This design was run with a modified .lib file in place of the original IHP SG13G2 PDK's. Gate delays, capacitances and power were changed (see the excerpt below), so these are not the results of the original IHP SG13G2. The PDK's .lef, .gds and wire RC files are unchanged.

**config.mk**
```make
export PLATFORM = ihp-sg13g2
export DESIGN_NAME = program_loader
export DESIGN_NICKNAME = d
export VERILOG_FILES = /design/src/rtl/program_loader.sv
export SDC_FILE = /design/constraint.sdc
export NUM_CORES = 1
export LEC_CHECK = 0
export BUFFER_PORTS_ARGS = -buffer_cell sg13g2_buf_2
export CAP_MARGIN = 10
export CORE_AREA = 20 20 163 166
export CTS_CLUSTER_DIAMETER = 120
export DETAILED_ROUTE_END_ITERATION = 8
export DIE_AREA = 0 0 183 186
export LIB_FILES = /design/modified/sg13g2_stdcell_typ_1p20V_25C.lib
export PLACE_DENSITY = 0.83
export SLEW_MARGIN = 5
export SYNTH_ARGS = -nofsm -noshare
export SYNTH_HDL_FRONTEND = slang
export SYNTH_SLANG_ARGS = --single-unit
export TNS_END_PERCENT = 50
```
**constraint.sdc**
```tcl
create_clock -name clk -period 1.09 [get_ports clk]
set_input_delay 0 -clock clk [delete_from_list [all_inputs] [get_ports clk]]
set_output_delay 0 -clock clk [all_outputs]
set_load 0.02 [all_outputs]
```
**src/rtl/program_loader.sv**
```systemverilog
// Boot-time program loader for the single-cycle RISC-V core.
// Consumes a byte stream (2-byte little-endian word count, N little-endian
// 32-bit instruction words, 1 XOR checksum byte). Each assembled word is
// written to instruction memory, and the core is held in reset until a load
// finishes with a matching checksum.
module program_loader #(
  parameter int ADDR_W = 10
) (
  input  logic              clk,
  input  logic              reset,
  input  logic              start,
  input  logic [7:0]        rx_data,
  input  logic              rx_valid,
  output logic              rx_ready,
  output logic              imem_we,
  output logic [ADDR_W-1:0] imem_addr,
  output logic [31:0]       imem_wdata,
  output logic              cpu_hold,
  output logic              done,
  output logic              err
);

  // The word count is 16 bits, so DEPTH is compared in 17 bits. This keeps
  // ADDR_W = 16 (DEPTH = 65536) exact.
  localparam logic [16:0] DEPTH_W = 17'(2 ** ADDR_W);

  typedef enum logic [2:0] {
    S_IDLE,
    S_HDR0,
    S_HDR1,
    S_DATA,
    S_CSUM,
    S_DONE
  } state_e;

  state_e              state_q,      state_d;
  logic [15:0]         count_q,      count_d;
  logic [15:0]         word_idx_q,   word_idx_d;
  logic [1:0]          byte_idx_q,   byte_idx_d;
  logic [23:0]         asm_q,        asm_d;
  logic [7:0]          csum_q,       csum_d;
  logic                rx_ready_q,   rx_ready_d;
  logic                imem_we_q,    imem_we_d;
  logic [ADDR_W-1:0]   imem_addr_q,  imem_addr_d;
  logic [31:0]         imem_wdata_q, imem_wdata_d;
  logic                cpu_hold_q,   cpu_hold_d;
  logic                done_q,       done_d;
  logic                err_q,        err_d;

  logic                xfer;
  logic [15:0]         hdr_count;

  // A byte moves only when both sides agree. rx_ready is registered, so it
  // is the flop value that qualifies the transfer.
  assign xfer      = rx_valid && rx_ready_q;
  assign hdr_count = {rx_data, count_q[7:0]};

  // Next-state and next-output logic for the loader FSM.
  always_comb begin
    // NOTE: every _d starts from its held value (imem_we from 0), so no path
    // through the case below leaves a variable unassigned and infers a latch.
    state_d      = state_q;
    count_d      = count_q;
    word_idx_d   = word_idx_q;
    byte_idx_d   = byte_idx_q;
    asm_d        = asm_q;
    csum_d       = csum_q;
    imem_we_d    = 1'b0;
    imem_addr_d  = imem_addr_q;
    imem_wdata_d = imem_wdata_q;
    cpu_hold_d   = cpu_hold_q;
    done_d       = done_q;
    err_d        = err_q;

    case (state_q)
      S_IDLE, S_DONE: begin
        if (start) begin
          state_d    = S_HDR0;
          done_d     = 1'b0;
          err_d      = 1'b0;
          csum_d     = 8'h00;
          cpu_hold_d = 1'b1;
          byte_idx_d = 2'd0;
          word_idx_d = 16'd0;
        end
      end

      S_HDR0: begin
        if (xfer) begin
          count_d[7:0] = rx_data;
          csum_d       = csum_q ^ rx_data;
          state_d      = S_HDR1;
        end
      end

      S_HDR1: begin
        if (xfer) begin
          count_d    = hdr_count;
          csum_d     = csum_q ^ rx_data;
          word_idx_d = 16'd0;
          byte_idx_d = 2'd0;
          if (hdr_count == 16'd0) begin
            state_d = S_CSUM;
          end else if ({1'b0, hdr_count} > DEPTH_W) begin
            // The image cannot fit in memory. Abort before any byte is
            // written, and keep the core in reset.
            err_d   = 1'b1;
            state_d = S_DONE;
          end else begin
            state_d = S_DATA;
          end
        end
      end

      S_DATA: begin
        if (xfer) begin
          csum_d     = csum_q ^ rx_data;
          byte_idx_d = byte_idx_q + 2'd1;
          if (byte_idx_q != 2'd3) begin
            asm_d[{byte_idx_q, 3'b000} +: 8] = rx_data;
          end else begin
            // The fourth byte completes the word. The write strobe is
            // registered, so it fires in the next cycle while rx_ready stays
            // high for the following byte.
            imem_we_d    = 1'b1;
            imem_addr_d  = word_idx_q[ADDR_W-1:0];
            imem_wdata_d = {rx_data, asm_q};
            word_idx_d   = word_idx_q + 16'd1;
            if (word_idx_q == count_q - 16'd1) begin
              state_d = S_CSUM;
            end
          end
        end
      end

      S_CSUM: begin
        if (xfer) begin
          state_d = S_DONE;
          if (rx_data == csum_q) begin
            done_d     = 1'b1;
            cpu_hold_d = 1'b0;
          end else begin
            err_d = 1'b1;
          end
        end
      end

      default: state_d = S_IDLE;
    endcase

    // rx_ready is registered from the next state, so it is high exactly in
    // the byte-accepting states.
    rx_ready_d = (state_d == S_HDR0) || (state_d == S_HDR1) ||
                 (state_d == S_DATA) || (state_d == S_CSUM);
  end

  // State, counters and registered outputs. Reset drops any pending write.
  always_ff @(posedge clk or negedge reset) begin
    if (!reset) begin
      // NOTE: sequential state uses non-blocking assignments, so every flop
      // samples pre-edge values and the update order does not matter.
      state_q      <= S_IDLE;
      count_q      <= '0;
      word_idx_q   <= '0;
      byte_idx_q   <= '0;
      asm_q        <= '0;
      csum_q       <= '0;
      rx_ready_q   <= 1'b0;
      imem_we_q    <= 1'b0;
      imem_addr_q  <= '0;
      imem_wdata_q <= '0;
      cpu_hold_q   <= 1'b1;
      done_q       <= 1'b0;
      err_q        <= 1'b0;
    end else begin
      state_q      <= state_d;
      count_q      <= count_d;
      word_idx_q   <= word_idx_d;
      byte_idx_q   <= byte_idx_d;
      asm_q        <= asm_d;
      csum_q       <= csum_d;
      rx_ready_q   <= rx_ready_d;
      imem_we_q    <= imem_we_d;
      imem_addr_q  <= imem_addr_d;
      imem_wdata_q <= imem_wdata_d;
      cpu_hold_q   <= cpu_hold_d;
      done_q       <= done_d;
      err_q        <= err_d;
    end
  end

  assign rx_ready   = rx_ready_q;
  assign imem_we    = imem_we_q;
  assign imem_addr  = imem_addr_q;
  assign imem_wdata = imem_wdata_q;
  assign cpu_hold   = cpu_hold_q;
  assign done       = done_q;
  assign err        = err_q;

endmodule

```
**ihp-sg13g2_excerpts/config.mk**
```make
# From ihp-sg13g2/config.mk (excerpt)
# The design's config.mk overrides what is set with ?=.
export DONT_USE_CELLS += \
sg13g2_lgcp_1 \
sg13g2_sighold \
sg13g2_slgcp_1 \
sg13g2_dfrbp_2
export IO_PLACER_V ?= Metal2
export IO_PLACER_H ?= Metal3
export CORE_MARGIN ?= 17.5
export PLACE_DENSITY ?= 0.65
export MIN_ROUTING_LAYER    ?= Metal2
export MAX_ROUTING_LAYER    ?= Metal5
```
**ihp-sg13g2_excerpts/tech.lef**
```lef
# From ihp-sg13g2/lef/sg13g2_tech.lef (excerpt)
LAYER Metal1
  TYPE ROUTING ;
  DIRECTION HORIZONTAL ;
  PITCH 0.42 ;
  WIDTH 0.16 ;
END Metal1
LAYER Metal2
  TYPE ROUTING ;
  DIRECTION VERTICAL ;
  PITCH 0.48 ;
  WIDTH 0.20 ;
END Metal2
LAYER Metal3
  TYPE ROUTING ;
  DIRECTION HORIZONTAL ;
  PITCH 0.42 ;
  WIDTH 0.20 ;
END Metal3
LAYER Metal4
  TYPE ROUTING ;
  DIRECTION VERTICAL ;
  PITCH 0.48 ;
  WIDTH 0.20 ;
END Metal4
LAYER Metal5
  TYPE ROUTING ;
  DIRECTION HORIZONTAL ;
  PITCH 0.42 ;
  WIDTH 0.20 ;
END Metal5
# From ihp-sg13g2/lef/sg13g2_stdcell.lef (excerpt)
SITE CoreSite
  CLASS CORE ;
  SIZE 0.48 BY 3.78 ;
END CoreSite
```
**ihp-sg13g2_excerpts/setRC.tcl**
```tcl
# From ihp-sg13g2/setRC.tcl (excerpt)
# kohm/um and pF/um, for estimates until the routed wires are extracted.
set_layer_rc -layer Metal2 -resistance 2.53519E-03 -capacitance 1.69121E-04
set_layer_rc -layer Metal3 -resistance 1.54329E-03 -capacitance 1.82832E-04
set_layer_rc -layer Metal4 -resistance 6.31424E-04 -capacitance 1.66454E-04
set_layer_rc -layer Metal5 -resistance 6.84051E-04 -capacitance 8.57431E-05
set_wire_rc -signal -resistance 2.07259E-03 -capacitance 1.73072E-04
set_wire_rc -clock -resistance 2.48603E-03 -capacitance 1.44812E-04
```
**ihp-sg13g2_excerpts/modified/cells.lib**
```liberty
/* Modified .lib (not the original IHP SG13G2 values) */
/* An excerpt, not the whole library; the values are the modified ones that the flow read. It holds,
   for a selection of cell families, the type with the most total area after synthesis (run 1). It
   also covers part of the worst setup path after layout (run 1). Delay tables are given for some
   arcs of that path, cut to the rows and columns near its slews and loads. The other tables are
   samples, cut to their first index points. Other cells, attributes and tables are omitted. */
/* /design/modified/sg13g2_stdcell_typ_1p20V_25C.lib (modified) */
library (sg13g2_stdcell_typ_1p20V_25C) {
  delay_model : table_lookup;
  capacitive_load_unit (1,pf);
  leakage_power_unit : "1pW";
  time_unit : "1ns";
  voltage_unit : "1V";
  nom_voltage : 1.2;
  power_lut_template (POWER_7x7ds1) {
    variable_1 : input_transition_time;
    variable_2 : total_output_net_capacitance;
  }
  lu_table_template (TIMING_DELAY_7x7ds1) {
    variable_1 : input_net_transition;
    variable_2 : total_output_net_capacitance;
  }
  power_lut_template (passive_POWER_7x1ds1) {
    variable_1 : input_transition_time;
  }
  cell (sg13g2_a21oi_1) {
    area : 9.072;
    cell_leakage_power : 176.295;
    pin (Y) {
      direction : "output";
      function : "!((A1*A2)+B1)";
      max_capacitance : 0.3;
      timing () {
        related_pin : "A1";
        timing_sense : negative_unate;
        timing_type : combinational;
        cell_rise (TIMING_DELAY_7x7ds1) {
          index_1 ("0.0186, 0.0966, 0.174");
          index_2 ("0.001, 0.0234");
          values ( \
            "0.0347135, 0.13224", \
            "0.0537594, 0.15626", \
            "0.0641851, 0.176454" \
          );
        }
      }
    }
    pin (A1) {
      direction : "input";
      capacitance : 0.00298378;
    }
    pin (A2) {
      direction : "input";
      capacitance : 0.003019;
    }
    pin (B1) {
      direction : "input";
      capacitance : 0.00284951;
    }
  }
  cell (sg13g2_and2_1) {
    area : 9.072;
    cell_leakage_power : 355.034;
    pin (X) {
      direction : "output";
      function : "(A*B)";
      max_capacitance : 0.3;
      timing () {
        related_pin : "A";
        timing_sense : positive_unate;
        timing_type : combinational;
        cell_rise (TIMING_DELAY_7x7ds1) {
          index_1 ("0.0186, 0.0966");
          index_2 ("0.001, 0.0234");
          values ( \
            "0.0510491, 0.104013", \
            "0.0758351, 0.129549" \
          );
        }
      }
    }
    pin (A) {
      direction : "input";
      capacitance : 0.00216118;
    }
    pin (B) {
      direction : "input";
      capacitance : 0.0021557;
    }
  }
  cell (sg13g2_buf_1) {
    area : 7.2576;
    cell_leakage_power : 253.729;
    pin (X) {
      direction : "output";
      function : "A";
      max_capacitance : 0.3;
    }
    pin (A) {
      direction : "input";
      capacitance : 0.00162964;
    }
  }
  cell (sg13g2_buf_2) {
    area : 9.072;
    pin (X) {
      direction : "output";
      function : "A";
      max_capacitance : 0.6;
      timing () {
        related_pin : "A";
        timing_sense : positive_unate;
        timing_type : combinational;
        cell_rise (TIMING_DELAY_7x7ds1) {
          index_1 ("0.0966, 0.174, 0.3294");
          index_2 ("0.001, 0.0468");
          values ( \
            "0.0729366, 0.128484", \
            "0.0918317, 0.148535", \
            "0.119178, 0.179179" \
          );
        }
      }
    }
    pin (A) {
      direction : "input";
      capacitance : 0.00188587;
    }
  }
  cell (sg13g2_dfrbpq_1) {
    area : 48.9888;
    cell_leakage_power : 893.403;
    pin (Q) {
      direction : "output";
      function : "IQ";
      max_capacitance : 0.3;
    }
    pin (CLK) {
      direction : "input";
      capacitance : 0.00218805;
      internal_power () {
        rise_power (passive_POWER_7x1ds1) {
          index_1 ("0.0186, 0.0966");
          values ( \
            "0.0109363, 0.0105539" \
          );
        }
      }
    }
    pin (D) {
      direction : "input";
      capacitance : 0.0011215;
    }
    pin (RESET_B) {
      direction : "input";
      capacitance : 0.00401846;
    }
    ff (IQ,IQN) {
      clear : "RESET_B'";
      clocked_on : "CLK";
      next_state : "D";
    }
  }
  cell (sg13g2_dfrbpq_2) {
    area : 50.8032;
    pin (Q) {
      direction : "output";
      function : "IQ";
      max_capacitance : 0.6;
      timing () {
        related_pin : "CLK";
        timing_sense : non_unate;
        timing_type : rising_edge;
        cell_fall (TIMING_DELAY_7x7ds1) {
          index_1 ("0.0186, 0.0966, 0.174");
          index_2 ("0.001, 0.0468");
          values ( \
            "0.1718, 0.236044", \
            "0.210504, 0.274674", \
            "0.236579, 0.300744" \
          );
        }
      }
    }
    pin (CLK) {
      direction : "input";
      capacitance : 0.00219546;
    }
    pin (D) {
      direction : "input";
      capacitance : 0.00112439;
    }
    pin (RESET_B) {
      direction : "input";
      capacitance : 0.00405327;
    }
    ff (IQ,IQN) {
      clear : "RESET_B'";
      clocked_on : "CLK";
      next_state : "D";
    }
  }
  cell (sg13g2_inv_1) {
    area : 5.4432;
    cell_leakage_power : 167.589;
    pin (Y) {
      direction : "output";
      function : "!(A)";
      max_capacitance : 0.3;
      timing () {
        related_pin : "A";
        timing_sense : negative_unate;
        timing_type : combinational;
        cell_rise (TIMING_DELAY_7x7ds1) {
          index_1 ("0.0186, 0.0966");
          index_2 ("0.001, 0.0234, 0.039");
          values ( \
            "0.0215929, 0.0891417, 0.134544", \
            "0.0418251, 0.133748, 0.180959" \
          );
        }
      }
    }
    pin (A) {
      direction : "input";
      capacitance : 0.00278143;
    }
  }
  cell (sg13g2_mux2_1) {
    area : 18.144;
    cell_leakage_power : 541.946;
    pin (X) {
      direction : "output";
      function : "(!S*A0)+(S*A1)";
      max_capacitance : 0.3;
      timing () {
        related_pin : "A0";
        timing_sense : positive_unate;
        timing_type : combinational;
        cell_rise (TIMING_DELAY_7x7ds1) {
          index_1 ("0.0186, 0.0966");
          index_2 ("0.001, 0.0234, 0.039");
          values ( \
            "0.0824283, 0.156109, 0.202423", \
            "0.119481, 0.193509, 0.239924" \
          );
        }
      }
      internal_power () {
        related_pin : "S";
        rise_power (POWER_7x7ds1) {
          index_1 ("0.0186, 0.0966, 0.174");
          index_2 ("0.001, 0.0234");
          values ( \
            "0.00735218, 0.00766047", \
            "0.0072782, 0.00757085", \
            "0.00725293, 0.00748823" \
          );
        }
      }
    }
    pin (A0) {
      direction : "input";
      capacitance : 0.00280836;
    }
    pin (A1) {
      direction : "input";
      capacitance : 0.00291346;
    }
    pin (S) {
      direction : "input";
      capacitance : 0.00510081;
    }
  }
  cell (sg13g2_nand2_1) {
    area : 7.2576;
    cell_leakage_power : 200.677;
    pin (Y) {
      direction : "output";
      function : "!(A*B)";
      max_capacitance : 0.3;
    }
    pin (A) {
      direction : "input";
      capacitance : 0.00251076;
    }
    pin (B) {
      direction : "input";
      capacitance : 0.00259096;
    }
  }
  cell (sg13g2_nand4_1) {
    area : 10.8864;
    pin (Y) {
      direction : "output";
      function : "!(A*B*C*D)";
      max_capacitance : 0.3;
      timing () {
        related_pin : "B";
        timing_sense : negative_unate;
        timing_type : combinational;
        cell_fall (TIMING_DELAY_7x7ds1) {
          index_1 ("0.0186, 0.0966, 0.174");
          index_2 ("0.001, 0.0234");
          values ( \
            "0.0712232, 0.249198", \
            "0.0971045, 0.281225", \
            "0.115536, 0.311595" \
          );
        }
      }
    }
    pin (A) {
      direction : "input";
      capacitance : 0.0024978;
    }
    pin (B) {
      direction : "input";
      capacitance : 0.002619;
    }
    pin (C) {
      direction : "input";
      capacitance : 0.00263529;
    }
    pin (D) {
      direction : "input";
      capacitance : 0.00260943;
    }
  }
  cell (sg13g2_nor2_1) {
    area : 7.2576;
    cell_leakage_power : 192.383;
    pin (Y) {
      direction : "output";
      function : "!(A+B)";
      max_capacitance : 0.3;
    }
    pin (A) {
      direction : "input";
      capacitance : 0.00252376;
    }
    pin (B) {
      direction : "input";
      capacitance : 0.00242282;
    }
  }
  cell (sg13g2_nor4_2) {
    area : 21.7728;
    pin (Y) {
      direction : "output";
      function : "!(A+B+C+D)";
      max_capacitance : 0.6;
      timing () {
        related_pin : "A";
        timing_sense : negative_unate;
        timing_type : combinational;
        cell_rise (TIMING_DELAY_7x7ds1) {
          index_1 ("0.0186, 0.0966");
          index_2 ("0.001, 0.0468");
          values ( \
            "0.0934114, 0.324336", \
            "0.114794, 0.346181" \
          );
        }
      }
    }
    pin (A) {
      direction : "input";
      capacitance : 0.00477987;
    }
    pin (B) {
      direction : "input";
      capacitance : 0.00474524;
    }
    pin (C) {
      direction : "input";
      capacitance : 0.00470781;
    }
    pin (D) {
      direction : "input";
      capacitance : 0.0045932;
    }
  }
  cell (sg13g2_o21ai_1) {
    area : 9.072;
    cell_leakage_power : 321.666;
    pin (Y) {
      direction : "output";
      function : "!((A1+A2)*B1)";
      max_capacitance : 0.3;
      timing () {
        related_pin : "A1";
        timing_sense : negative_unate;
        timing_type : combinational;
        cell_rise (TIMING_DELAY_7x7ds1) {
          index_1 ("0.0186, 0.0966");
          index_2 ("0.001, 0.0234, 0.039");
          values ( \
            "0.0721888, 0.241517, 0.357463", \
            "0.102976, 0.276515, 0.392766" \
          );
        }
      }
      internal_power () {
        related_pin : "B1";
        rise_power (POWER_7x7ds1) {
          index_1 ("0.0186, 0.0966, 0.174");
          index_2 ("0.001, 0.0234");
          values ( \
            "0.0012946, 0.00168719", \
            "0.00117737, 0.00150676", \
            "0.00129071, 0.00139619" \
          );
        }
      }
    }
    pin (A1) {
      direction : "input";
      capacitance : 0.00276467;
    }
    pin (A2) {
      direction : "input";
      capacitance : 0.00273929;
    }
    pin (B1) {
      direction : "input";
      capacitance : 0.0026319;
    }
  }
  cell (sg13g2_or2_1) {
    area : 9.072;
    cell_leakage_power : 286.089;
    pin (X) {
      direction : "output";
      function : "(A+B)";
      max_capacitance : 0.3;
      timing () {
        related_pin : "A";
        timing_sense : positive_unate;
        timing_type : combinational;
        cell_rise (TIMING_DELAY_7x7ds1) {
          index_1 ("0.0186, 0.0966, 0.174");
          index_2 ("0.001, 0.0234");
          values ( \
            "0.0417114, 0.0905323", \
            "0.0692125, 0.118421", \
            "0.0869478, 0.136799" \
          );
        }
      }
    }
    pin (A) {
      direction : "input";
      capacitance : 0.00234531;
    }
    pin (B) {
      direction : "input";
      capacitance : 0.00218226;
    }
  }
  cell (sg13g2_xnor2_1) {
    area : 14.5152;
    cell_leakage_power : 430.435;
    pin (Y) {
      direction : "output";
      function : "!(A^B)";
      max_capacitance : 0.3;
      timing () {
        related_pin : "B";
        timing_sense : non_unate;
        timing_type : combinational;
        cell_rise (TIMING_DELAY_7x7ds1) {
          index_1 ("0.0186, 0.0966, 0.174");
          index_2 ("0.001, 0.0234, 0.039");
          values ( \
            "0.0395976, 0.151376, 0.226996", \
            "0.0633688, 0.181627, 0.25749", \
            "0.0782772, 0.210417, 0.287094" \
          );
        }
      }
    }
    pin (A) {
      direction : "input";
      capacitance : 0.004385;
    }
    pin (B) {
      direction : "input";
      capacitance : 0.00396888;
    }
  }
}
```
The following results are with the modified .lib, not the original.
-- Cells and area after synthesis (run 1), for the excerpt's cell types
- cells by type (library cell ; count ; area of all instances (µm²)):
    dfrbpq_1 ; 116 ; 5682.7
    mux2_1 ; 82 ; 1487.8
    o21ai_1 ; 45 ; 408.2
    buf_1 ; 40 ; 290.3
    nor2_1 ; 31 ; 225.0
    nand2_1 ; 30 ; 217.7
    a21oi_1 ; 21 ; 190.5
    xnor2_1 ; 11 ; 159.7
    nand4_1 ; 12 ; 130.6
    buf_2 ; 13 ; 117.9
    and2_1 ; 12 ; 108.9
    inv_1 ; 17 ; 92.5
    nor4_2 ; 3 ; 65.3
    or2_1 ; 5 ; 45.4
    other types (20) ; 113 ; 1324.2
    all cells ; 551 ; 10546.8

-- Cell delays on the worst setup path of the routed design (run 1)
Loads are pin plus wire capacitance. Wire resistance can move a delay away from a plain table lookup.
- path type: register to register
- clock arrival at the launching flip-flop: 0.2449 ns
- arc by arc (library cell ; arc ; transitions ; input wire delay (ns) ; input slew (ns) ; fanout ; output load (pF) ; arc delay (ns) ; output arrival (ns)):
    dfrbpq_2 ; CLK to Q ; rise to fall ; 0.0000 ; 0.0206 ; 3 ; 0.0167 ; 0.1946 ; 0.4395
    nor4_2 ; A to Y ; fall to rise ; 0.0003 ; 0.0395 ; 2 ; 0.0136 ; 0.1626 ; 0.6025
    buf_2 ; A to X ; rise to rise ; 0.0002 ; 0.1431 ; 5 ; 0.0224 ; 0.1102 ; 0.7129
    buf_1 ; A to X ; rise to rise ; 0.0005 ; 0.0457 ; 1 ; 0.0096 ; 0.0673 ; 0.7808
    nand3b_1 ; B to Y ; rise to fall ; 0.0002 ; 0.0374 ; 1 ; 0.0100 ; 0.1177 ; 0.8987
    xnor2_1 ; B to Y ; fall to rise ; 0.0002 ; 0.1061 ; 1 ; 0.0133 ; 0.1308 ; 1.0296
    nand4_1 ; B to Y ; rise to fall ; 0.0003 ; 0.1194 ; 1 ; 0.0129 ; 0.2019 ; 1.2318
    nor3_2 ; B to Y ; fall to rise ; 0.0002 ; 0.1773 ; 2 ; 0.0170 ; 0.1523 ; 1.3844
    buf_2 ; A to X ; rise to rise ; 0.0004 ; 0.1251 ; 1 ; 0.0116 ; 0.0928 ; 1.4776
    nand2_2 ; B to Y ; rise to fall ; 0.0003 ; 0.0300 ; 2 ; 0.0149 ; 0.0677 ; 1.5456
    nand4_1 ; B to Y ; fall to rise ; 0.0002 ; 0.0749 ; 1 ; 0.0048 ; 0.0644 ; 1.6102
- arrival time: 1.6102 ns
- data required time: 1.2016 ns
- path slack: -0.4086 ns

The following results are with the modified .lib, not the original.
==> summary.txt, run 1 <==
Longest Clk Path Bufs -> 3
DIE WIDTH -> 183 µm
Worst Path Buf+Inv -> 3
Slew Limit Headroom -> 0.917
WL per Instance -> 41.5 µm
Synth Register Bits -> 116
Initial Util -> 0.529
IO buf count -> 58
hold_sp -> rx_data[0]
reg-to-reg endpoint -> rx_ready
initial antenna violation count -> 0
Final setup violation count -> 92
vias per cell -> 7.66
CP Cell Sequence -> nor4_2 > buf_2 > buf_1 > nand3b_1 > xnor2_1 > nand4_1 > nor3_2 > buf_2 > nand2_2 > nand4_1
result of the run -> finished, violations left
I/O pins -> 59
diode count -> 0
Ys Warns -> 1
GR Overflow Total -> 0
Fillers -> 732
max incr delay on CP -> 200 ps
CTS tree -> built
largest cells by area after synthesis -> dfrbpq_1, mux2_1, o21ai_1
dominant synthesized flop cell -> dfrbpq_1
PD cells -> 1330 nW/µm²
RSZ-0062 raised after global routing -> yes
routability cong. -> 0.490
Layout Area Growth over Synthesis -> 35.6%
Worst R2R Path Depth -> 10
r2r startpoint -> count_q[3]
H-tree depth -> 5
die height -> 186 µm
hold path depth -> 2
CP Class -> register to register
most frequent cells after synthesis -> dfrbpq_1, mux2_1, o21ai_1, buf_1, nor2_1
fmax -> 667 MHz
TritonCTS Buffers -> 49
share of layout cells above drive strength 1 -> 0.277
Critical Path End Type -> register
count leader, synth -> dfrbpq_1
LEAKAGE -> 1140 nW
max-fanout violation count -> 1
R2R setup slack -> -410 ps
CP delay by family, top -> simple AND/OR/NAND/NOR gates
largest net degree at the start of global routing -> 17
Distinct cells, synth -> 34
nets@finish -> 800
violated checks -> fanout limit, setup timing
Tightest Hold Check Type -> input pin to register
Pins Over Slew Limit -> 0
final hold slack -> 16.3 ps
final hold violations -> 0
highest metal used -> Metal5
slack of the critical path -> -409 ps
number of global-route vias before repair -> 5355
CTS root buf -> buf_8
clk slew on worst S/H paths -> 20 ps
CTS sink cnt -> 116
cells after synthesis -> 551
Setup crit start kind -> register
first-pass GRT wire length -> 41000 µm
# rows -> 37
Worst Path Arrival -> 1610 ps
final wirelength -> 33100 µm
tapcell count -> 0
Worst-Skew Late Latency -> 240 ps
Metal4 Wirelength -> 6400 µm
syn avg cell area -> 19.1 µm²
Synth Net Count -> 563
Metal2 wire length -> 15200 µm
Post-DRT Antenna Nets -> 0
Synth Cell Area -> 10500 µm²
Worst Skew -> 12.8 ps
DRT iter0 DRCs -> 807
Routed Metal3 length -> 11400 µm
Pre-antenna DRT Iters -> 5
DRC -> 0
WHS Endpoint -> asm_q[16]
DR vias -> 6112
sequential element share of the synthesized area -> 0.539
post-detail-place hpwl -> 16000 µm
die area -> 34000 µm²
maxcap violations -> 0
gr usage total -> 0.108
core area -> 19900 µm²
cell accounting for the most synthesized area -> dfrbpq_1
CP required -> 1200 ps
minimum clock period after layout -> 1500 ps
worst vdd ir -> 15.4 mV
CP max-delay cell -> nand4_1
Yosys top cell area share -> 0.539
final setup TNS -> -9950 ps
crit-path max FO -> 5
fin crit share -> 1.37
slew at the pin closest to its max-slew limit -> 208 ps
[kinds of logic (layout without fill, tap and decap cells)]
family,after synthesis,after routing,synth area share
compound gates,84,84,0.0781
xor+xnor,20,20,0.0275
buf+inv,78,325,0.0640
flops,116,116,0.539
mux,83,83,0.143
simple gates,170,170,0.149
[timing repair]
action	4_1_cts	5_1_grt
endpoints found under the setup margin	98	103
hold buffers	4	0
setup buffers	19	33
hold endpoints to repair	5	0
gates resized for setup	36	85
pin swaps	17	28
[worst max-delay path by stage]
| stage | startpoint | endpoint | slack (ps) | cells after the start |
|---|---|---|---|---|
| 5_1_grt | count_q[3] | rx_ready | -420 | 10 |
| 6_report | count_q[3] | rx_ready | -410 | 10 |
| 2_1_floorplan | count_q[0] | rx_ready | -100 | 9 |
| 4_1_cts | count_q[2] | rx_ready | -250 | 9 |
| 3_5_place_dp | count_q[0] | rx_ready | -190 | 7 |
| 3_3_place_gp | count_q[8] | rx_ready | -80 | 8 |
[final cells by class]
class | instances | area (µm²) | area share
clock buffer | 61 | 1610 | 0.113
inverter | 17 | 103 | 0.00723
multi-input combinational | 357 | 4300 | 0.300
sequential | 116 | 5690 | 0.398
timing repair buffer | 247 | 2600 | 0.182
[report_power, final]
part,total (W),switching (W),internal [W]
Sequential,0.00717,0.000408,0.00676
Combinational,0.00409,0.00214,0.00195
Clock,0.00775,0.00167,0.00608
[per-layer routing]
layer,global-route usage,vias up
Metal5,0,-
Metal4,0.0311,37
Metal3,0.135,728
Metal2,0.291,2881
Metal1,-,2466
[registers in the layout, summed over array words and instances (netlist names)]
| name | flops |
|---|---|
| word_idx_q | 16 |
| imem_wdata | 32 |
| cpu_hold | 1 |
| imem_we | 1 |
| state_q | 3 |
| err | 1 |
| asm_q | 24 |
| done | 1 |
| byte_idx_q | 2 |
| imem_addr | 10 |
| rx_ready | 1 |
| count_q | 16 |
| csum_q | 8 |
[through the flow]
step	setup WS [ps]	instance area, µm²	utilization	total power [W]	cells
6_report	-409	14300	0.717	0.0190	798
5_1_grt	-424	14300	0.717	0.0194	798
4_1_cts	-247	13500	0.676	0.0178	765
3_5_place_dp	-192	11500	0.576	0.00974	682
3_3_place_gp	-81.0	11500	0.576	0.00955	682
2_1_floorplan	-97.3	10500	-	0.00897	551
[cell usage in the layout, fill, tap and decap left out, types with 12 or more instances in the layout]
| master | count |
|---|---|
| buf_1 | 125 |
| dfrbpq_1 | 110 |
| buf_2 | 98 |
| mux2_1 | 82 |
| buf_8 | 51 |
| o21ai_1 | 45 |
| nor2_1 | 26 |
| buf_16 | 23 |
| a21oi_1 | 20 |
| nand2_1 | 20 |
| nand2b_1 | 20 |
| nand3_1 | 14 |
| inv_1 | 13 |
| nand4_1 | 12 |
No activity file was read; power rests on OpenSTA's default activity.
==> run 2, diff against run 1 <==
--- a/config.mk
+++ b/config.mk
@@ -8,10 +8,12 @@
 export BUFFER_PORTS_ARGS = -buffer_cell sg13g2_buf_2
 export CAP_MARGIN = 10
-export CORE_AREA = 20 20 163 166
+export CELL_PAD_IN_SITES_DETAIL_PLACEMENT = 0
+export CELL_PAD_IN_SITES_GLOBAL_PLACEMENT = 1
+export CORE_AREA = 20 20 176 179
 export CTS_CLUSTER_DIAMETER = 120
 export DETAILED_ROUTE_END_ITERATION = 8
-export DIE_AREA = 0 0 183 186
+export DIE_AREA = 0 0 196 199
 export LIB_FILES = /design/modified/sg13g2_stdcell_typ_1p20V_25C.lib
-export PLACE_DENSITY = 0.83
+export PLACE_DENSITY = 0.84
 export SLEW_MARGIN = 5
 export SYNTH_ARGS = -nofsm -noshare
==> constraint.sdc (replaced) <==
create_clock -name clk -period 1.09 [get_ports clk]
set_input_delay 0.0545 -clock clk [delete_from_list [all_inputs] [get_ports clk]]
set_output_delay 0.0545 -clock clk [all_outputs]
set_load 0.02 [all_outputs]
The following results are with the modified .lib, not the original.
==> run 2 against run 1 <==
The flow still finishes with violations (fanout limit, setup timing). Clock-buffer cell count unchanged. First-iteration DRC count decreased by 71%. Global-route usage decreased by 3.5 points. Power shrank 6.7%. Setup slack improved by 270 ps. Critical endpoint unchanged. Largest cell class unchanged.
==> summary.txt, run 2 (synthesized netlist as in run 1, its figures left out) <==
Pre-antenna DRT Iters -> 4 (-1)
r2r startpoint -> count_q[8]
Worst Path Buf+Inv -> 1 (-2)
CP required -> 1200 ps (about the same)
Fillers -> 1218 (+66%)
die area -> 39000 µm² (+15%)
slew at the pin closest to its max-slew limit -> 201 ps (-7.15 ps)
CP delay by family, top -> simple AND/OR/NAND/NOR gates
reg-to-reg endpoint -> rx_ready
largest net degree at the start of global routing -> 17 (unchanged)
Non-Filler Cell Area, Final -> 13500 µm² (-5.6%)
I/O pins -> 59 (unchanged)
area of the multi-input gates -> 4250 µm² (-1.1%)
worst vdd ir -> 24.9 mV (+61%)
dpl cell area -> 11500 µm² (+0.27%)
gr usage total -> 0.0728 (-0.0351)
nets@finish -> 769 (-3.9%)
clk slew on worst S/H paths -> 20 ps (about the same)
share of layout cells above drive strength 1 -> 0.244 (-0.0331)
CTS root buf -> buf_8
diode count -> 0 (unchanged)
hold path depth -> 3 (+1)
final wirelength -> 21800 µm (-34%)
minimum clock period after layout -> 1230 ps (-270 ps)
PD cells -> 1310 nW/µm² (-1.1%)
DIE WIDTH -> 196 µm (+7.1%)
# rows -> 41 (+11%)
Finished Layout Cells -> 767 (-3.9%)
core area -> 24100 µm² (+21%)
DR vias -> 4796 (-22%)
TritonCTS Buffers -> 49 (unchanged)
WL per Instance -> 28.4 µm (-32%)
DRT iter0 DRCs -> 235 (-71%)
max incr delay on CP -> 180 ps (-20 ps)
crit-path max FO -> 3 (-2)
Crit. Startpoint -> count_q[8]
first-pass GRT wire length -> 33200 µm (-19%)
result of the run -> finished, violations left
max reg flops -> 32 (unchanged)
violated checks -> fanout limit, setup timing
max-fanout violation count -> 1 (unchanged)
CP max-delay cell -> dfrbpq_1
commonest non-fill, non-tap cell in the layout -> dfrbpq_1
CP Cell Sequence -> nor4_2 > nand4_1 > a221oi_1 > nand4_1 > buf_1 > a221oi_1 > nand2_2 > nand4_1
fin crit share -> 1.13 (-0.248)
RSZ-0062 raised after global routing -> yes
most numerous cell on the critical path -> nand4_1
LEAKAGE -> 1770 nW (+55%)
final hold violations -> 0 (unchanged)
Worst Skew -> 5.06 ps (-7.76 ps)
Pins Over Slew Limit -> 0 (unchanged)
R2R setup slack -> -140 ps (+270 ps)
CTS sink cnt -> 116 (unchanged)
Slew Limit Headroom -> 0.920 (+0.00285)
Layout Utilization -> 0.560 (-0.157)
final hold slack -> 42.0 ps (+25.7 ps)
Worst R2R Path Depth -> 8 (-2)
Tightest Hold Check Type -> input pin to register
CTS tree -> built
fmax -> 814 MHz (+22%)
most frequent cells in the layout -> dfrbpq_1, buf_1, buf_2, mux2_1, o21ai_1
Worst Path Arrival -> 1340 ps (-270 ps)
CP Class -> register to register
Longest Clk Path Bufs -> 3 (unchanged)
Setup crit start kind -> register
number of global-route vias before repair -> 4827 (-9.9%)
IO buf count -> 58 (unchanged)
number of cells on the critical path -> 8 (-2)
Layout Area Growth over Synthesis -> 28.0%
die height -> 199 µm (+7.0%)
Reg area -> 5680 µm² (-0.19%)
maxcap violations -> 0 (unchanged)
Critical Path End Type -> register
tapcell count -> 0 (unchanged)
post-detail-place hpwl -> 16000 µm (-0.24%)
DRC -> 0 (unchanged)
vias per cell -> 6.25 (-18%)
Final setup violation count -> 7 (-92%)
Post-DRT Antenna Nets -> 0 (unchanged)
H-tree depth -> 5 (unchanged)
Worst-Skew Late Latency -> 240 ps (about the same)
initial antenna violation count -> 0 (unchanged)
Tot Pwr -> 0.0177 W (-6.7%)
CP endpoint -> rx_ready
Initial Util -> 0.438 (-0.0914)
DP Cell Count -> 685 (+0.44%)
routability cong. -> 0.488 (-0.39%)
slack of the critical path -> -138 ps (+270 ps)
GR Overflow Total -> 0 (unchanged)
==> run 2: changes by cell type in the layout (fill, tap and decap cells not counted), moves of 6 or more <==
cell      delta
dfrbpq_2     -6
dfrbpq_1     +6
buf_2        +6
buf_1       -13
buf_8       -14
buf_16       -7
==> run 2: metal layers <==
layer	wire length, µm	global-route usage	part of all wire
Metal2	12100	0.192	0.55
Metal3	8770	0.108	0.40
Metal4	892	0.00242	0.041
Metal5	26	0	0.0012
==> run 2: timing repair <==
action,CTS,global route
setup endpoints to repair,22,78
setup buffers,1,19
pin swaps,3,28
hold endpoints to repair,1,0
gates resized for setup,10,41
hold buffers,1,0
==> run 2: tightest hold or removal path, delay by kind of cell <==
kind | cells | cell delay, ps
buffers and inverters | 1 | 60
and+or+nand+nor | 1 | 50
AOI/OAI and AO/OA | 1 | 70
==> run 2: through the flow <==
step | worst slack, ps | setup TNS, ps
2_1_floorplan | -97.3 | -346
3_3_place_gp | -86.6 | -278
3_5_place_dp | -139 | -827
4_1_cts | -86.9 | -307
5_1_grt | -199 | -1430
6_report | -138 | -479
==> run 2: area by class of cell <==
type,count,share of cell area
multi-input combinational,357,0.315
sequential,116,0.421
timing repair buffer,216,0.138
inverter,17,0.00699
clock buffer,61,0.119
==> run 2: power by group <==
group | switching, W | internal, W
Sequential | 0.000266 | 0.00674
Combinational | 0.00155 | 0.00170
Clock | 0.00141 | 0.00607
==> run 2: worst min path at each step <==
stage	start	to	slack [ps]
after floorplan	reset	asm_q[0]	150
final	rx_data[3]	csum_q[3]	40
after CTS	rx_data[3]	csum_q[3]	30
after global placement	reset	imem_wdata[4]	240
after global routing	rx_data[3]	count_q[11]	50
after detailed placement	reset	imem_wdata[4]	240
==> run 3, diff against run 2 <==
Settings changed: SETUP_SLACK_MARGIN from default to 0.5.
The following results are with the modified .lib, not the original.
==> run 3 against run 2 <==
The flow still finishes with violations (fanout limit, setup timing). Global-route usage increased by 0.25 points. Combinational power increased by 5%. Setup slack got worse by 120 ps. Clock-buffer cell count unchanged. Die area unchanged. Sequential power increased by 0.9%. Critical path type unchanged. Largest power group unchanged.
==> summary.txt, run 3 (synthesized netlist as in run 1, its figures left out) <==
H-tree depth -> 5 (unchanged)
max-fanout violation count -> 1 (unchanged)
DRC -> 0 (unchanged)
Setup crit start kind -> register
minimum clock period after layout -> 1340 ps (+115 ps)
fin crit share -> 1.23 (+0.106)
Initial Util -> 0.438 (unchanged)
post-detail-place hpwl -> 15900 µm (-0.62%)
largest net degree at the start of global routing -> 17 (unchanged)
slack of the critical path -> -253 ps (-115 ps)
die height -> 199 µm (unchanged)
Slew Limit Headroom -> 0.927 (+0.00686)
IO buf count -> 58 (unchanged)
Worst Skew -> 6.25 ps (+1.19 ps)
P_sw -> 0.00341 W (+5.9%)
Pins Over Slew Limit -> 0 (unchanged)
most frequent cells in the layout -> buf_1, dfrbpq_1, buf_8, mux2_1, buf_2
Pre-antenna DRT Iters -> 4 (unchanged)
final hold slack -> 18.5 ps (-23.5 ps)
Tot Pwr -> 0.0180 W (+1.6%)
max reg flops -> 32 (unchanged)
Layout Area Growth over Synthesis -> 39.1%
slew at the pin closest to its max-slew limit -> 183 ps (-17.2 ps)
tapcell count -> 0 (unchanged)
result of the run -> finished, violations left
number of global-route vias before repair -> 4887 (+1.2%)
die area -> 39000 µm² (unchanged)
LEAKAGE -> 1700 nW (-4.1%)
maxcap violations -> 0 (unchanged)
Hold-fix buffers, CTS -> 0 (-1)
nets@finish -> 781 (+1.6%)
dpl cell area -> 11500 µm² (about the same)
Worst-Skew Late Latency -> 240 ps (about the same)
core area -> 24100 µm² (unchanged)
Sw Share -> 0.189 (+0.00771)
TritonCTS Buffers -> 49 (unchanged)
CTS sink cnt -> 116 (unchanged)
Final setup violation count -> 17 (+10)
I/O pins -> 59 (unchanged)
proportion of power drawn by flip-flops and latches -> 0.393 (-0.002)
diode count -> 0 (unchanged)
routability cong. -> 0.490 (+0.53%)
WL per Instance -> 31.1 µm (+9.5%)
initial antenna violation count -> 0 (unchanged)
CTS root buf -> buf_8
Worst Path Arrival -> 1440 ps (+100 ps)
Post-DRT Antenna Nets -> 0 (unchanged)
R2R setup slack -> -250 ps (-120 ps)
Fillers -> 1106 (-9.2%)
first-pass GRT wire length -> 34000 µm (+2.2%)
Critical Path End Type -> register
CTS tree -> built
share of layout cells above drive strength 1 -> 0.304 (+0.0604)
clk slew on worst S/H paths -> 20 ps (about the same)
DIE WIDTH -> 196 µm (unchanged)
commonest non-fill, non-tap cell in the layout -> buf_1
Pint -> 0.0146 W (+0.65%)
worst vdd ir -> 13.3 mV (-46%)
fmax -> 744 MHz (-8.6%)
DRT iter0 DRCs -> 255 (+8.5%)
CP required -> 1190 ps (about the same)
violated checks -> fanout limit, setup timing
CP Class -> register to register
Comb power frac -> 0.190 (+0.007)
final hold violations -> 0 (unchanged)
Longest Clk Path Bufs -> 3 (unchanged)
Non-Filler Cell Area, Final -> 14700 µm² (+8.6%)
Clock Power Share -> 0.418 (-0.004)
final setup TNS -> -1160 ps (-685 ps)
# rows -> 41 (unchanged)
Layout Utilization -> 0.608 (+0.0483)
DR vias -> 4961 (+3.4%)
RSZ-0062 raised after global routing -> yes
PD cells -> 1230 nW/µm² (-6.5%)
gr usage total -> 0.0754 (+0.00255)
GR Overflow Total -> 0 (unchanged)
Tightest Hold Check Type -> input pin to asynchronous set/reset pin
final wirelength -> 24200 µm (+11%)
vias per cell -> 6.37 (+1.8%)
crit-path max FO -> 3 (unchanged)
[run 3: final timing paths]
check                             from   endpoint  cells past startpoint
max                        count_q[11]   rx_ready                      8
min                              reset   asm_q[5]                      1
min in group clk            rx_data[3]  csum_q[3]                      3
min reg2reg                       done       done                      2
max reg2reg                count_q[11]   rx_ready                      8
max in group asynchronous        reset  csum_q[5]                      3
[run 3: layout make-up]
class,count,area [µm²],share of cell area
clock buffers,61,1610,0.110
flip-flops and latches,116,5740,0.391
repair buffers,228,2900,0.198
multi-input cells,357,4290,0.292
inverters,17,122,0.00829
[run 3: worst max-delay path, stage by stage (launching register included)]
cell and delay [ps]:
dfrbpq_1 190, nor4_2 190, nand4_1 170, a221oi_1 180, nand4_1 120, buf_2 90, a221oi_1 100, a21o_2 100
nand4_1 70
[run 3: layer usage]
layer   GRT usage  vias up  wire length [µm]
Metal3      0.111      184              9390
Metal5          0        -                 0
Metal1          -     2434                 -
Metal4          0        0              1210
Metal2      0.202     2343             13600
[run 3: metrics by stage]
stage               std cells  setup slack, ps
floorplan                 551            -96.8
global placement          681            -69.8
detailed placement        681             -112
CTS                       770             -168
global route              779             -300
finish                    779             -253
[run 3: repair_timing]
action                                  CTS  global route
resized for setup                        40           127
setup buffers                            28             9
pin swaps                                20            26
endpoints found under the setup margin  119           151
[run 3: power groups by stage]
| stage | logic [W] | registers (W) | clock network [W] |
|---|---|---|---|
| floorplan | 0.00210 | 0.00697 | 0 |
| CTS | 0.00302 | 0.00703 | 0.00748 |
| global placement | 0.00259 | 0.00701 | 0 |
| global route | 0.00370 | 0.00712 | 0.00776 |
| detailed placement | 0.00270 | 0.00705 | 0 |
| finish | 0.00342 | 0.00707 | 0.00752 |
